## src/rtl/lane_renderer.sv

```systemverilog
// lane_renderer: multi-lane playfield renderer for the VGA rhythm-game display.
// Produces a registered 6-bit colour and one-hot lane membership per pixel,
// with per-lane hit flashes (timed in frames) and a vertically scrolling dash.
module lane_renderer #(
  parameter int          NUM_LANES    = 4,
  parameter int          LANE_X0      = 110,
  parameter int          LANE_PITCH   = 105,
  parameter int          LANE_WIDTH   = 100,
  parameter int          DASH_LOG2    = 5,
  parameter int          SCROLL_STEP  = 2,
  parameter int          FLASH_FRAMES = 8,
  parameter logic [5:0]  LANE_RGB     = 6'b111111,
  parameter logic [5:0]  DIM_RGB      = 6'b010101,
  parameter logic [5:0]  FLASH_RGB    = 6'b111100
) (
  input  logic                 clk,
  input  logic                 rst,
  input  logic [9:0]           col,
  input  logic [9:0]           row,
  input  logic                 valid,
  input  logic                 frame_start,
  input  logic                 scroll_en,
  input  logic [NUM_LANES-1:0] press,
  output logic [5:0]           lane_rgb,
  output logic [NUM_LANES-1:0] lane_hit
);

  logic [DASH_LOG2-1:0] offset;
  logic [DASH_LOG2-1:0] dash_pos;
  logic                 dash_lit;
  logic [NUM_LANES-1:0] press_s1, press_s2, press_s3;
  logic [NUM_LANES-1:0] press_edge;
  logic [NUM_LANES-1:0] in_lane;
  logic [NUM_LANES-1:0] flashing;
  logic [7:0]           flash_cnt [NUM_LANES];
  logic [5:0]           rgb_next;

  // Rising edge seen one flop after the two-stage synchroniser.
  assign press_edge = press_s2 & ~press_s3;

  // Dash phase only depends on the low DASH_LOG2 bits of row + offset.
  assign dash_pos = row[DASH_LOG2-1:0] + offset;
  assign dash_lit = ~dash_pos[DASH_LOG2-1];

  // Button synchroniser and edge-detect history.
  always_ff @(posedge clk or posedge rst) begin
    if (rst) begin
      press_s1 <= '0;
      press_s2 <= '0;
      press_s3 <= '0;
    end else begin
      press_s1 <= press;
      press_s2 <= press_s1;
      press_s3 <= press_s2;
    end
  end

  // Scroll offset advances once per frame when enabled, wrapping naturally.
  always_ff @(posedge clk or posedge rst) begin
    if (rst) begin
      offset <= '0;
    end else if (frame_start && scroll_en) begin
      offset <= offset + DASH_LOG2'(SCROLL_STEP);
    end
  end

  for (genvar k = 0; k < NUM_LANES; k++) begin : g_lane
    // Bounds widened to 11 bits so the right edge sum cannot overflow.
    localparam logic [10:0] LO = 11'(LANE_X0 + k * LANE_PITCH);
    localparam logic [10:0] HI = 11'(LANE_X0 + k * LANE_PITCH + LANE_WIDTH);

    assign in_lane[k]  = ({1'b0, col} > LO) && ({1'b0, col} < HI);
    assign flashing[k] = (flash_cnt[k] != 8'd0);

    // Flash down-counter: a press edge reloads and beats a same-cycle frame tick.
    always_ff @(posedge clk or posedge rst) begin
      if (rst) begin
        flash_cnt[k] <= 8'd0;
      end else if (press_edge[k]) begin
        flash_cnt[k] <= 8'(FLASH_FRAMES);
      end else if (frame_start && flashing[k]) begin
        flash_cnt[k] <= flash_cnt[k] - 8'd1;
      end
    end
  end

  // Colour priority: blanking, flash, lit dash, dim dash, background.
  always_comb begin
    rgb_next = 6'd0;
    if (valid) begin
      if (|(in_lane & flashing)) begin
        rgb_next = FLASH_RGB;
      end else if (|in_lane) begin
        rgb_next = dash_lit ? LANE_RGB : DIM_RGB;
      end
    end
  end

  // Output register for colour and lane membership.
  always_ff @(posedge clk or posedge rst) begin
    if (rst) begin
      lane_rgb <= 6'd0;
      lane_hit <= '0;
    end else begin
      lane_rgb <= rgb_next;
      lane_hit <= valid ? in_lane : '0;
    end
  end

endmodule

```

## config.mk

```make
export PLATFORM = asap7
export DESIGN_NAME = lane_renderer
export DESIGN_NICKNAME = d
export VERILOG_FILES = /design/src/rtl/lane_renderer.sv
export SDC_FILE = /design/constraint.sdc
export NUM_CORES = 1
export LEC_CHECK = 0
export ABC_AREA = 1
export ABC_CLOCK_PERIOD_IN_PS = 250
export BUFFER_PORTS_ARGS = -buffer_cell BUFx2_ASAP7_75t_R
export CORE_UTILIZATION = 35
export CORNER = BC
export CTS_CLUSTER_SIZE = 8
export DETAILED_ROUTE_END_ITERATION = 7
export HOLD_SLACK_MARGIN = 6.0
export PLACE_DENSITY = 0.66
export SKIP_CTS_REPAIR_TIMING = 1
export SYNTH_ARGS = -nofsm -noshare
export SYNTH_HDL_FRONTEND = slang
export SYNTH_SLANG_ARGS = --single-unit
```

## constraint.sdc

```tcl
# times in ps, capacitances in fF
create_clock -name clk -period 250 [get_ports clk]
set_clock_uncertainty 15 [all_clocks]
set_input_delay 25 -clock clk [delete_from_list [all_inputs] [get_ports clk]]
set_output_delay 25 -clock clk [all_outputs]
set_load 2 [all_outputs]
```

==> impl_results.md, run 1 <==
* Outcome: completed
* Cell variety after synth at 34
* Most common library cell in the layout ignoring fill and taps: BUFx2
* Die X at approximately 14 µm
* Antenna diode count at 0
* Placed Cells at ~540
* Clock Power Share at about an eighth
* CTS HTree Levels at 2
* Power per cell area at approximately 22000 nW/µm²
* GRT Total Usage at 5.13%
* Max Slew Vio Count at 0
* Worst rel slew slack at between 50 and 60%
* Area after DPL at around 58 µm²
* Reg power frac at a little under two fifths
* Ys flop type: DFFASRHQNx1
* PortBufs at 32
* Max clock buf depth at 2
* Vias in the first global route at approximately 3200
* Max-cap violations at 0
* Cell area after layout at approximately 60 µm²
* CTS root buffer: BUFx4
* Num CTS Buffers at 5
* Psw at ~600 µW
* Startpoint Class: flop
* Ys Warns at 1
* Peak VDD IR at 4.94 mV
* First-pass GRT wire length at 1370 µm
* First-pass iteration count of the detailed router at 3
* Count of final setup violators at 0
* GR Overflow Total at 0
* Syn Inst Count at 370
* CP max FO at 8
* CTS tree: done
* Vias at approximately 3300
* Final GP Congestion at roughly 0.53
* Post-synthesis sequential area ratio at 40.7%
* Clock transition at path regs at roughly 24 ps
* Top Ports at 39
* Num Clock Sinks at 56
* WL final at about 800 µm
* Layout cell share with drive strength beyond 1 at 31.5%
* Final net count at approximately 510
* Mean routed wirelength per cell at between 1 and 1.5 µm
* Minimum clock period at 230 ps
* RSZ-0062 raised after global routing: false
* DPL Wire Length at 631 µm
* Fin. Hold Viols at 0
* CP required at 269 ps
* Arrival time worst endpoint at ~250 ps
* Die area at between 200 and 250 µm²
* Period Utilization, post-route at approximately nine tenths
* WHS at slightly below 6 ps
* Rows at 44
* Worst Max-Slew Pin Slew at 138 ps
* DRC at 0
* Synth Area per Inst at ~0.14 µm²
* Initial core utilization at a little over a third
* #FFs+latches synth at 56
* Via-per-instance ratio at between 5 and 6
* Post-route ant nets at 0
* Worst Setup Path Type: flop to flop
* Leak at 0.0298 µW
* Sw frac at 42.9%
* Clk Latency, worst-skew pair at approximately 45 ps
* Crit end category: flop
* Fmax at approximately 4300 MHz
* Synth Cell Area at about 52 µm²
* Area Growth Syn to Fin at 17.2%
* Setup_tns at 0 ps
* Comb power frac at around half
* Layout Cells excl Fill at ~570
* Commonest non-fill, non-tap cells in the layout: 60 x BUFx2, 56 x DFFASRHQNx1, 56 x TIEHIx1
* Worst Hold Class: primary input to flop
* Final core utilization at 42.4%
* Iter 0 DRT Violations at 63
* Int Pwr at between 700 and 800 µW
* Chip height at around 14 µm
* Core ar. at between 100 and 150 µm²
* Largest net degree at the start of global routing at 57
* Async SR Flop Fraction at 100%
final cells by class:
type                       count  area [µm²]
clock buffer                   6       0.583
clock inverter                 2       0.190
fill                         744        83.2
inverter                      67        3.16
multi-input combinational    235        26.3
sequential                    56        21.2
tap                           88        2.57
tie                           56        2.45
timing repair buffer          63        4.65
synthesized netlist by cell type (2+ instances only):
master	count	area, µm²
DFFASRHQNx1	56	21.2
INVx1	55	2.41
NAND2x1	42	3.67
NOR2x1	31	2.71
OAI21x1	26	3.03
AOI21x1	18	2.10
NAND3x1	16	2.57
AND2x2	14	1.22
NOR2x2	13	1.90
AND3x1	12	1.05
OA21x2	11	1.12
AO21x1	10	0.875
INVx2	9	0.525
XOR2x2	8	1.28
BUFx6f	7	1.02
NAND2x2	7	1.02
NOR3x1	6	0.962
OA211x2	4	0.467
OR2x2	4	0.350
AND2x4	3	0.437
AND4x1	2	0.204
BUFx2	2	0.146
INVx3	2	0.146
OR2x4	2	0.233
power groups by stage:
stage,registers [µW],logic (µW),clock network (µW)
floorplan,519,616,0
global placement,526,660,0
detailed placement,528,672,0
CTS,519,673,178
global route,525,713,187
finish,518,677,173
metrics by stage:
step,setup WS (ps),power [µW]
2_1_floorplan,43.2,1140
3_3_place_gp,26.1,1190
3_5_place_dp,21.3,1200
4_1_cts,20.1,1370
5_1_grt,13.3,1420
6_report,20.0,1370
per-layer routing:
layer	global-route usage [%]	wire, µm	vias up	share of wire, %
M6	0	0	0	0
M5	0.983	17	0	2.1
M2	11.4	319	1842	40
M4	1.52	43	23	5.3
M3	10.9	426	87	53
M7	0	0	-	0
M1	-	-	1321	-
flip-flops by register name (all words and copies together) (netlist names):
signal / flops
flash_cnt: 32
lane_rgb: 4
press_s3: 4
offset: 4
press_s2: 4
press_s1: 4
lane_hit: 4
critical path: stages, from the launching register on:
cell	delay (ps)
DFFASRHQNx1	59
NAND2x2	21
NOR3x2	15
NAND3x2	17
NOR2x2	14
AO21x1	37
INVx2	18
NAND2x1	10
AOI21x1	9
worst paths after layout:
check	startpoint	endpoint	slack, ps	cells after the start
worst max register to register	flash_cnt[24]	flash_cnt[30]	20	8
worst min-delay path	col[7]	lane_hit[0]	6	5
worst max-delay path	flash_cnt[24]	flash_cnt[30]	20	8
worst min register to register	press_s1[0]	press_s2[0]	15	1
min in group asynchronous	rst	flash_cnt[2]	11	4
max in group asynchronous	rst	flash_cnt[12]	178	4
cells by family (layout without fill, tap and decap cells):
logic type / after synthesis / after routing / share of synthesized area [%]
AND/OR/NAND/NOR: 155 / 155 / 32.6
XOR/XNOR: 8 / 8 / 2.46
buffers and inverters: 78 / 138 / 8.80
AO/OA/AOI/OAI: 72 / 72 / 15.4
other: 1 / 56 / 0.0838
flip-flops: 56 / 56 / 40.7
Note: power is estimated with default switching activity, not from simulation.
==> run 2, diff against run 1 <==
- PLACE_DENSITY: 0.66 -> 0.57
==> run 2 against run 1 <==
Effect of this change: register-to-register slack hardly changed; sequential share of layout area hardly changed; worst setup slack worse by 0.91 ps; final area hardly changed; via count is 2.3% lower; global-route usage is 0.11 points higher; hold slack worse by 1.6 ps; clock power is 4% higher; count of clock-buffer cells in the layout is 2 higher; total power is 0.18% higher; largest cell class unchanged.
==> impl_results.md, run 2 (synthesis results as in run 1) <==
* Leak at about 0.03 µW
* Clock transition at path regs at about 21 ps
* Cell area after layout at roughly 61 µm²
* Biggest register: flash_cnt
* Num Clock Sinks at 56
* Worst Max-Slew Pin Slew at around 160 ps
* Area after DPL at ~58 µm²
* Via-per-instance ratio at between 5 and 6
* Final GP Congestion at slightly above 0.5
* Iter 0 DRT Violations at 45
* Max reg flops at 32
* CTS root buffer: BUFx4
* Arrival time worst endpoint at about 260 ps
* Chip height at about 14 µm
* Crit path buf inv count at 1
* Worst reg2reg path depth at 8
* Place WS at between 15 and 20 ps
* Fmax at between 4000 and 5000 MHz
* Critical path depth at 8
* Sw frac at 41.9%
* Count of final setup violators at 0
* GRT Total Usage at under 10%
* GR Overflow Total at 0
* Peak VDD IR at approximately 4.8 mV
* M2 wire length at approximately 330 µm
* Most common library cell in the layout ignoring fill and taps: BUFx2
* CP max FO at 8
* Vias in the first global route at 3043
* Max Slew Vio Count at 0
* Commonest non-fill, non-tap cells in the layout: 62 x BUFx2, 56 x DFFASRHQNx1, 56 x TIEHIx1
* Int Pwr at between 700 and 800 µW
* Outcome: completed
* WL final at about 800 µm
* WHS at between 4 and 5 ps
* Core ar. at around 140 µm²
* DR WL M3 at roughly 400 µm
* Layout cell share with drive strength beyond 1 at 31.5%
* Crit path cell chain: NAND2x2, NOR3x2, NAND3x2, NOR2x2, AO21x1, BUFx3, NAND3x1, OAI21x1
* RSZ-0062 raised after global routing: false
* CTS tree: done
* Antenna diode count at 0
* CP required at 278 ps
* Die X at approximately 14 µm
* Top Ports at 39
* Final core utilization at a little over two fifths
* Mean routed wirelength per cell at about 1.4 µm
* Clock Power Share at a little over an eighth
* Worst Hold Class: primary input to asynchronous set/reset pin
* Area Growth Syn to Fin at 17.3%
* Power per cell area at 22400 nW/µm²
* Max-cap violations at 0
* Clk Latency, worst-skew pair at roughly 45 ps
* DRC at 0
* Cell family with most CP delay: simple AND/OR/NAND/NOR gates
* First-pass GRT wire length at between 1000 and 1500 µm
* Die area at 202 µm²
* Worst setup margin at about 19 ps
* DPL Wire Length at 626 µm
* Internal reg-to-reg setup slack at ~19 ps
* Rows at 44
* Worst Setup Path Type: flop to flop
* Initial core utilization at 36.2%
* Reg power frac at a little under two fifths
* Worst R2R Start: flash_cnt[24]
* Worst path slowest cell: DFFASRHQNx1
* Post-route ant nets at 0
* Max clock buf depth at 2
* Fin. Hold Viols at 0
* Startpoint Class: flop
* Worst rel slew slack at 49.1%
* Crit end category: flop
* Period Utilization, post-route at between 90 and 100%
* FF-to-FF End: flash_cnt[25]
* Comb power frac at 49.1%
* Final net count at between 500 and 600
* First-pass iteration count of the detailed router at 2
* Vias at 3198
* Minimum clock period at around 230 ps
* Num CTS Buffers at 5
* Psw at between 500 and 600 µW
* Setup_tns at 0 ps
* Crit path largest cell delay at 57 ps
* PortBufs at 32
* Largest net degree at the start of global routing at 57
* CTS HTree Levels at 2
* Routed M4 length at 41 µm
[run 2: changes by cell type in the layout (fill, tap and decap cells not counted)]
cell / previous run / this run
BUFx3: 4 / 3
INVx5: 1 / 0
INVx4: 2 / 1
BUFx2: 60 / 62
BUFx8: 0 / 1
[run 2: layout make-up]
cell class              instances  area, µm²
clock buffers                   8      0.831
fillers                       769       83.1
inverters                      67       3.16
multi-input cells             235       26.3
flip-flops and latches         56       21.2
well taps                      88       2.57
tie cells                      56       2.45
repair buffers                 63       4.64
[run 2: worst reg2reg max path, stage by stage, from the launching register on]
cell,delay (ps)
DFFASRHQNx1,57
NAND2x2,21
NOR3x2,16
NAND3x2,17
NOR2x2,14
AO21x1,39
BUFx3,28
NAND3x1,12
OAI21x1,11
[run 2: routing by layer]
layer	GRT usage (%)	vias to the layer above	share of wire [%]
M1	-	1321	-
M2	11.8	1769	41
M3	10.2	79	50
M4	1.94	29	5.1
M5	1.63	0	2.7
M6	0	0	0
M7	0	-	0
[run 2: power groups by stage]
| stage | logic (µW) | registers [µW] | clock network [µW] |
|---|---|---|---|
| 6_report | 673 | 518 | 180 |
| 5_1_grt | 710 | 526 | 194 |
| 4_1_cts | 669 | 519 | 185 |
| 3_5_place_dp | 668 | 527 | 0 |
| 3_3_place_gp | 661 | 527 | 0 |
| 2_1_floorplan | 616 | 519 | 0 |
[run 2: per-stage QoR]
stage	instances	power [µW]
final	573	1370
after global routing	573	1430
after CTS	545	1370
after detailed placement	537	1200
after global placement	537	1190
after floorplan	425	1140
[run 2: worst max path at each step]
stage,startpoint,end,slack (ps)
2_1_floorplan,flash_cnt[24],flash_cnt[24],43
3_3_place_gp,flash_cnt[24],flash_cnt[25],21
3_5_place_dp,flash_cnt[24],flash_cnt[25],20
4_1_cts,flash_cnt[24],flash_cnt[25],18
5_1_grt,flash_cnt[24],flash_cnt[25],11
6_report,flash_cnt[24],flash_cnt[25],19
==> run 3, diff against run 2 <==
- CELL_PAD_IN_SITES_DETAIL_PLACEMENT: unset -> 1
- CELL_PAD_IN_SITES_GLOBAL_PLACEMENT: unset -> 2
- CORE_MARGIN: unset -> 1.5
- CTS_CLUSTER_DIAMETER: unset -> 8
- PLACE_DENSITY: 0.57 -> 0.76
==> run 3 against run 2 <==
Effect of this change: sequential share of layout area about the same; worst setup slack worse by 3.4 ps; critical path depth did not move; first-iteration DRC count decreased by 24%; cell count fell by 0.35%; utilization fell by 0.061 points; combinational power hardly changed; count of clock-buffer cells in the layout down 1; routed wire length up 7.5%; clock power about the same; final area down 0.14%; register-to-register slack got worse by 3 ps; highest routed layer unchanged.
==> impl_results.md, run 3 (synthesis results as in run 1) <==
* Vias in the first global route at about 3200
* Die X at 15.2 µm
* Clk Latency, worst-skew pair at about 45 ps
* DRC at 0
* Num CTS Buffers at 5
* Worst rel slew slack at around three fifths
* Largest net degree at the start of global routing at 57
* Top Ports at 39
* Core ar. at 144 µm²
* Area Growth Syn to Fin at 17.1%
* Seq. cell area at about 21 µm²
* CTS root buffer: BUFx4
* Fin. Hold Viols at 0
* Fmax at approximately 4300 MHz
* DR WL M3 at roughly 420 µm
* Post-route ant nets at 0
* Antenna diode count at 0
* Iter 0 DRT Violations at 34
* Outcome: completed
* Via-per-instance ratio at roughly 5.7
* Layout cell share with drive strength beyond 1 at between 30% and 40%
* Worst Hold Class: primary input to flop
* Die area at between 200 and 250 µm²
* Worst Max-Slew Pin Slew at between 100 and 150 ps
* Leak at 0.0298 µW
* Vias at about 3300
* CTS tree: done
* Sw frac at about two fifths
* Power per cell area at about 22000 nW/µm²
* Max Slew Vio Count at 0
* Reg power frac at between 30% and 40%
* Comb power frac at approximately half
* Worst Setup Path Type: flop to flop
* HP Start: col[7]
* PortBufs at 32
* Startpoint Class: flop
* Final net count at 512
* DPL Wire Length at approximately 680 µm
* RSZ-0062 raised after global routing: false
* Initial core utilization at a little over a third
* Placed Cells at 537
* Area taken by multi-input logic gates at roughly 26 µm²
* Internal reg-to-reg setup slack at roughly 16 ps
* Max reg flops at 32
* GRT Total Usage at between 4 and 5%
* Period Utilization, post-route at between 90% and 100%
* Minimum clock period at between 200 and 250 ps
* GR Overflow Total at 0
* WHS Path Cells at 5
* Max-cap violations at 0
* Max clock buf depth at 2
* WL final at about 860 µm
* Layout Cells excl Fill at roughly 570
* Clock Power Share at a little over an eighth
* Count of final setup violators at 0
* Commonest non-fill, non-tap cells in the layout: 60 x BUFx2, 56 x DFFASRHQNx1, 56 x TIEHIx1
* Crit end category: flop
* First-pass GRT wire length at ~1500 µm
* First-pass iteration count of the detailed router at 2
* FF-to-FF End: flash_cnt[29]
* Psw at between 500 and 600 µW
* CP max FO at 8
* Routed M4 length at approximately 50 µm
* CTS HTree Levels at 2
* Rows at 44
* Setup_tns at 0 ps
* Worst R2R Start: flash_cnt[24]
* Biggest register: flash_cnt
* Worst Hold End: lane_hit[0]
* Int Pwr at between 800 and 900 µW
* Fillcell total at 920
* Chip height at around 15 µm
* Worst reg2reg path depth at 8
* Peak VDD IR at ~4.9 mV
* Clock transition at path regs at 22 ps
* M2 wire length at about 370 µm
* Mean routed wirelength per cell at around 1.5 µm
* Most common library cell in the layout ignoring fill and taps: BUFx2
* CP required at between 200 and 300 ps
* Final GP Congestion at slightly below 0.5
* Num Clock Sinks at 56
* Arrival time worst endpoint at between 200 and 300 ps
[run 3: cell types whose count changed in the layout (fill, tap and decap cells not counted), sizes merged]
cell and change:
BUF -2
[run 3: power groups by stage]
stage / clock network (µW) / logic (µW) / registers (µW)
6_report: 183 / 673 / 518
5_1_grt: 199 / 712 / 526
4_1_cts: 189 / 671 / 519
3_5_place_dp: 0 / 670 / 528
3_3_place_gp: 0 / 663 / 526
2_1_floorplan: 0 / 616 / 519
[run 3: layout make-up]
cell class                 instances  share of cell area (%)
tie                               56                    4.01
clock buffer                       7                    1.34
tap                               88                    4.20
sequential                        56                    34.7
multi-input combinational        235                    43.1
inverter                          67                    5.18
timing repair buffer              62                    7.47
[run 3: worst max path at each step]
stage	startpoint	end	slack, ps	depth (start not counted)
2_1_floorplan	flash_cnt[24]	flash_cnt[24]	43	9
3_3_place_gp	flash_cnt[24]	flash_cnt[29]	20	8
3_5_place_dp	flash_cnt[24]	flash_cnt[29]	17	8
4_1_cts	flash_cnt[24]	flash_cnt[29]	16	8
5_1_grt	flash_cnt[24]	flash_cnt[29]	6	8
6_report	flash_cnt[24]	flash_cnt[29]	16	8
[run 3: layer usage]
layer / up-vias / track usage, % / share of wire (%)
M7: - / 0 / 0
M6: 0 / 0 / 0
M5: 0 / 1.49 / 3.1
M4: 20 / 1.78 / 5.8
M3: 73 / 9.23 / 48
M2: 1846 / 10.8 / 43
M1: 1318 / - / -
[run 3: critical path: stages, from the launching register on]
cell and delay, ps:
DFFASRHQNx1 58, NAND2x2 21, NOR3x2 16, NAND3x2 17, NOR2x2 13, AO21x1 39, BUFx3 27, NAND3x1 12
OAI21x1 11
[run 3: metrics by stage]
step | total power, µW | hold WS, ps | setup WS, ps | instance area (µm²) | utilization [%]
after floorplan | 1140 | 0.0282 | 43.2 | 54.6 | -
after global placement | 1190 | 11.1 | 20.5 | 58.3 | 40.4
after detailed placement | 1200 | 11.1 | 17.5 | 58.3 | 40.4
after CTS | 1380 | -39.9 | 15.8 | 59.2 | 41.0
after global routing | 1440 | 7.41 | 5.76 | 61.1 | 42.3
final | 1370 | 6.85 | 15.7 | 61.1 | 42.3
